`src/rtl/fsqrt_pkg.sv`:
```
// fsqrt_pkg: shared constants, state encoding and input class type for fast_sqrt_seq
package fsqrt_pkg;
  localparam logic [31:0] MAGIC_RSQRT = 32'h5f3759df;
  localparam logic [31:0] FP_HALF = 32'h3f000000;
  localparam logic [31:0] FP_1P5 = 32'h3fc00000;
  localparam logic [31:0] FP_QNAN = 32'h7fc00000;
  localparam logic [31:0] FP_PINF = 32'h7f800000;
  typedef enum logic [3:0] {
    IDLE = 4'd0,
    HALF = 4'd1,
    SQ = 4'd2,
    MUL2 = 4'd3,
    SUB = 4'd4,
    UPD = 4'd5,
    LATCH = 4'd6,
    FINAL = 4'd7,
    RESULT = 4'd8
  } state_t;
  typedef struct packed {
    logic zero;
    logic denorm;
    logic neg;
    logic nan;
    logic pinf;
    logic normal;
  } cls_t;
  localparam cls_t CLS_NORMAL = 6'b000001;
endpackage

```
`src/rtl/floating_adder.sv`:
```
// floating_adder: single-precision add/subtract, round-to-nearest-even, flush-to-zero, 1-clk registered
module floating_adder (
  input logic clk,
  input logic [31:0] a,
  input logic [31:0] b,
  output logic [31:0] result
);
  logic [31:0] big, sml;
  logic [7:0] d;
  logic [26:0] mb, ms;
  logic [27:0] sum;
  logic [25:0] norm;
  logic [4:0] lz;
  logic [22:0] mant;
  logic [23:0] mr;
  logic [9:0] e;
  logic ge, sub, rnd;
  always_comb begin
    ge = a[30:0] >= b[30:0];
    big = ge ? a : b;
    sml = ge ? b : a;
    sub = a[31] ^ b[31];
    d = big[30:23] - sml[30:23];
    mb = big[30:23] == 8'd0 ? 27'd0 : {1'b1, big[22:0], 3'b0};
    ms = sml[30:23] == 8'd0 ? 27'd0 : {1'b1, sml[22:0], 3'b0} >> d;
    sum = sub ? {1'b0, mb} - {1'b0, ms} : {1'b0, mb} + {1'b0, ms};
    lz = 5'd0;
    for (int i = 0; i < 27; i++) lz = sum[i] ? 5'(26 - i) : lz;
    norm = sum[25:0] << lz;
    mant = sum[27] ? sum[26:4] : norm[25:3];
    rnd = sum[27] ? sum[3] && (|sum[2:0] || sum[4]) : norm[2] && (|norm[1:0] || norm[3]);
    mr = {1'b0, mant} + 24'(rnd);
    e = 10'(big[30:23]) + (sum[27] ? 10'd1 : -10'(lz)) + 10'(mr[23]);
  end
  always_ff @(posedge clk)
    result <= sum == 28'd0 || e[9] || e == 10'd0 ? 32'd0
            : e >= 10'd255 ? {big[31], 8'hff, 23'd0} : {big[31], e[7:0], mr[22:0]};
endmodule

```
`src/rtl/floating_multiplication.sv`:
```
// floating_multiplication: single-precision multiply, round-to-nearest-even, flush-to-zero, 1-clk registered
module floating_multiplication (
  input logic clk,
  input logic [31:0] a,
  input logic [31:0] b,
  output logic [31:0] result
);
  logic [47:0] p;
  logic [22:0] mant;
  logic [23:0] mr;
  logic [9:0] e;
  logic rnd, s;
  always_comb begin
    s = a[31] ^ b[31];
    p = 48'({1'b1, a[22:0]}) * 48'({1'b1, b[22:0]});
    mant = p[47] ? p[46:24] : p[45:23];
    rnd = p[47] ? p[23] && (|p[22:0] || p[24]) : p[22] && (|p[21:0] || p[23]);
    mr = {1'b0, mant} + 24'(rnd);
    e = 10'(a[30:23]) + 10'(b[30:23]) - 10'd127 + 10'(p[47]) + 10'(mr[23]);
  end
  always_ff @(posedge clk)
    result <= a[30:23] == 8'd0 || b[30:23] == 8'd0 || e[9] || e == 10'd0 ? {s, 31'd0}
            : e >= 10'd255 ? {s, 8'hff, 23'd0} : {s, e[7:0], mr[22:0]};
endmodule

```
`src/rtl/fsqrt_classify.sv`:
```
// fsqrt_classify: decodes an IEEE-754 single into special/normal classes and the bypass result
module fsqrt_classify import fsqrt_pkg::*; (
  input logic [31:0] x,
  output cls_t cls,
  output logic [31:0] bypass
);
  logic ez, ef, mz;
  always_comb begin
    ez = x[30:23] == 8'h00;
    ef = x[30:23] == 8'hff;
    mz = x[22:0] == 23'd0;
    cls.zero = ez && mz;
    cls.denorm = ez && !mz;
    cls.nan = ef && !mz;
    cls.pinf = ef && mz && !x[31];
    cls.neg = x[31] && !ez && !(ef && !mz);
    cls.normal = !ez && !ef && !x[31];
    bypass = cls.zero ? x : cls.denorm ? 32'd0 : cls.pinf ? FP_PINF : FP_QNAN;
  end
endmodule

```
`src/rtl/fast_sqrt_seq.sv`:
```
// fast_sqrt_seq: sequential sqrt as x*rsqrt(x) with magic seed, Newton steps on one shared mul and adder
module fast_sqrt_seq import fsqrt_pkg::*; #(
  parameter int ITERS = 3
) (
  input logic clk,
  input logic rst,
  input logic start,
  input logic [31:0] x_in,
  output logic busy,
  output logic done,
  output logic [31:0] y_out,
  output logic special
);
  state_t state;
  cls_t cls;
  logic [31:0] bypass, byp, x, y, h, mul_a, mul_b, mul_out, add_out;
  logic [2:0] cnt;
  logic spec;
  fsqrt_classify u_cls (.x(x_in), .cls(cls), .bypass(bypass));
  floating_multiplication u_mul (.clk(clk), .a(mul_a), .b(mul_b), .result(mul_out));
  floating_adder u_add (.clk(clk), .a(FP_1P5), .b({~mul_out[31], mul_out[30:0]}), .result(add_out));
  always_comb begin
    mul_a = state == HALF || state == FINAL ? x : state == SQ || state == UPD ? y : mul_out;
    mul_b = state == HALF ? FP_HALF : state == SQ ? y : state == MUL2 ? h : state == UPD ? add_out : y;
  end
  always_ff @(posedge clk) begin
    if (rst) begin
      state <= IDLE;
      busy <= 1'b0;
      done <= 1'b0;
      special <= 1'b0;
      y_out <= 32'd0;
      cnt <= 3'd0;
      spec <= 1'b0;
    end else begin
      done <= 1'b0;
      special <= 1'b0;
      case (state)
        IDLE: if (start) begin
          busy <= 1'b1;
          x <= x_in;
          y <= MAGIC_RSQRT - (x_in >> 1);
          byp <= bypass;
          cnt <= 3'd0;
          spec <= cls != CLS_NORMAL;
          state <= cls != CLS_NORMAL ? RESULT : HALF;
        end
        HALF: state <= SQ;
        SQ: begin
          if (cnt == 3'd0) h <= mul_out;
          state <= MUL2;
        end
        MUL2: state <= SUB;
        SUB: state <= UPD;
        UPD: state <= LATCH;
        LATCH: begin
          y <= mul_out;
          cnt <= cnt + 3'd1;
          state <= cnt == 3'(ITERS - 1) ? FINAL : SQ;
        end
        FINAL: state <= RESULT;
        RESULT: begin
          y_out <= spec ? byp : mul_out;
          done <= 1'b1;
          special <= spec;
          busy <= 1'b0;
          state <= IDLE;
        end
        default: state <= IDLE;
      endcase
    end
  end
endmodule

```
`config.mk`:
```
export PLATFORM = asap7
export DESIGN_NAME = fast_sqrt_seq
export DESIGN_NICKNAME = d
export VERILOG_FILES = /design/src/rtl/fsqrt_pkg.sv /design/src/rtl/floating_adder.sv /design/src/rtl/floating_multiplication.sv /design/src/rtl/fsqrt_classify.sv /design/src/rtl/fast_sqrt_seq.sv
export SDC_FILE = /design/constraint.sdc
export NUM_CORES = 2
export LEC_CHECK = 0
export ABC_AREA = 1
export BUFFER_PORTS_ARGS = -buffer_cell BUFx2_ASAP7_75t_R
export CELL_PAD_IN_SITES_DETAIL_PLACEMENT = 0
export CELL_PAD_IN_SITES_GLOBAL_PLACEMENT = 2
export CORE_MARGIN = 1
export CORE_UTILIZATION = 30
export CORNER = TC
export CTS_CLUSTER_DIAMETER = 8
export DETAILED_ROUTE_END_ITERATION = 8
export PLACE_DENSITY = 0.67
export SETUP_SLACK_MARGIN = 30.0
export SLEW_MARGIN = 20
export SYNTH_ARGS = -nofsm -noshare
export SYNTH_HDL_FRONTEND = slang
export SYNTH_SLANG_ARGS = --single-unit
```
`constraint.sdc`:
```
# times in ps, capacitances in fF
create_clock -name clk -period 6140 [get_ports clk]
set_clock_uncertainty 15 [all_clocks]
set_input_delay 1535 -clock clk [delete_from_list [all_inputs] [get_ports clk]]
set_output_delay 1535 -clock clk [all_outputs]
set_load 1 [all_outputs]
```
==> run metrics <==
CTS Hold Bufs=0; Max Clk Rate=397 MHz; DRT Wirelength=15300 um; crit path kind=reg2reg; worst min-delay path class=reg2reg; number of synthesis warnings=1; Yosys reg bits=228; RSZ-0062 raised after global routing=false; Final nets=5583; WP data required=6195 ps; Slowest Stage Delay on Critical Path=107 ps; Core ar.=0.00183 sq mm; PortBufs=69; Max-slew headroom=26.3%; Synth top area share=17.7%; GRT Overall Usage=9.01%; GRT overflow=0; r2r endpoint=u_mul.result[19]; period utilization=41.0%; Slew Limit Fails=0; clk buf depth=3; Hold Path Cell Cnt=1; Worst-Skew Late Latency=83 ps; CTS tree=built; router iterations before antenna repair=4; Final Hold Viols=0; Chip Height=45.0 um; r2r worst-path depth=73; Initial Util=30.3%; Final setup violation count=0; leading area contributor after synthesis=FAx1; CTS Buf Count=22; vias=39800; max cap viols=0; status=completed; M2 Wirelength=6640 um; wire per inst=2.79 um; Worst setup endpoint=u_mul.result[19]; ANT cells=0; M4 routed WL=914 um; num ports=70; M3 WL post-DR=7580 um; Area Overhead vs Synth=2.55%; Sink Count=228; Worst-Margin Slew=236 ps; routed vias/inst=7.26; reg2reg start=state[1]; Netlist cell types=47; CP top delay family=simple AND/OR/NAND/NOR gates; Worst-path clk slew=14 ps; DRC Markers=0; die area=0.00203 sq mm; Crit. path cell count=73; Post-synth ARST share=0%; first-pass GRT wire length=22500 um; root buffer cell=BUFx16f; Post-CTS Setup Bufs=0; Mean Syn Cell Area=0.107 sq um; final antenna-violating net count=0; R2R setup slack=3623 ps; Post-DP HPWL=12200 um; Iter 0 DRT Violations=787; sequential-to-total area share from yosys stat=12.0%; fin crit period=2517 ps; proportion of layout cells with a drive suffix above 1=23.5%; synthesized area=555 sq um; Post-CTS Resized=0; # rows=158; synth top area cells=FAx1, DFFHQNx1, NAND2x1; Crit path arrival time=2572 ps; CP Max Fanout=31; synthesized net count=5698; H-tree level count=1; startpoint types=register; crit path from=state[1]; number of global-route vias before repair=36600; die width=45.0 um; slowest CP cell=NAND2x1; GP Congestion=0.591; largest net degree at the start of global routing=90; Crit path buffers/inverters=15; crit end category=register; Main synth FF type=DFFHQNx1; Fin Setup TNS=0 ps; Syn Inst Count=5183
-- worst reg2reg max path: cells and delay by family, from the launching register on --
family	cells	stage delay, ps
AND/OR/NAND/NOR	29	882
AO/OA/AOI/OAI	21	612
buffers and inverters	15	527
adder cells (fa/ha/maj)	7	377
flip-flops	1	56
XOR/XNOR	1	38
-- synthesized netlist by cell type, drive strengths merged, types with 40 or more instances --
cell type,number
AOI21,224
BUF,270
AO21,307
NAND2,580
XOR2,248
AND2,505
OR3,55
OA211,42
INV,1115
FA,480
AND3,89
XNOR2,40
OA21,117
OAI21,224
NOR2,433
DFFHQN,228
-- sequential cells by signal, indices dropped and copies added (netlist names) --
signal	flops
y_out	32
u_mul.result	32
h	32
special	1
cnt	3
state	4
y	32
u_add.result	32
byp	25
spec	1
busy	1
done	1
x	32
-- cells in the final DEF, fill, tap and decap left out, drive strengths merged, types with 155 or more instances in the layout --
master	instances
NOR2	433
AND2	505
OAI21	224
BUF	155
AO21	307
NAND2	580
INV	1121
XOR2	248
DFFHQN	228
FA	480
AOI21	224
-- worst min path at each step --
stage | start | end | slack [ps]
after floorplan | y[27] | y[27] | 35
after detailed placement | y[27] | y[27] | 37
after global placement | y[27] | y[27] | 37
after CTS | y[27] | y[27] | 37
final | y[27] | y[27] | 37
after global routing | y[10] | y[10] | 40
-- per-stage QoR --
| step | area [sq um] | instances | util (%) | setup slack, ps | hold WS (ps) |
|---|---|---|---|---|---|
| 3_5_place_dp | 555 | 5440 | 30.3 | 3653 | 37.1 |
| 2_1_floorplan | 555 | 5183 | - | 4022 | 35.2 |
| 5_1_grt | 569 | 5479 | 31.1 | 3503 | 39.9 |
| 6_report | 569 | 5479 | 31.1 | 3623 | 37.2 |
| 3_3_place_gp | 555 | 5440 | 30.3 | 3670 | 36.5 |
| 4_1_cts | 569 | 5479 | 31.1 | 3644 | 37.3 |
-- metal layers --
layer / share of wire [%] / GRT usage [%] / vias to the layer above
M6: 0 / 0 / 0
M1: - / - / 14500
M5: 0.97 / 0.582 / 0
M3: 50 / 18.7 / 1668
M2: 43 / 23.0 / 23500
M4: 6.0 / 1.19 / 97
M7: 0 / 0 / -
-- cell type report --
cell class	instances	area (sq um)
fillers	9125	1260
repair buffers	131	10.5
inverters	1115	49.0
well taps	396	11.5
flip-flops and latches	228	66.5
clock inverters	15	3.81
clock buffers	24	9.78
multi-input cells	3570	418
-- cell families (layout without fill, tap and decap cells) --
kind of cell	after synthesis	count (layout)	share of synthesized area, %
and+or+nand+nor	1780	1780	29.3
buffers and inverters	1385	1285	12.7
AOI/OAI and AO/OA	1013	1013	19.8
DFF	228	228	12.0
adders and majority gates	489	489	17.9
xor gates and xnor gates	288	288	8.33
Power is left out: the tool's default activity adds up to more than one toggle a clock period on the data nets, which glitch-free logic cannot reach.
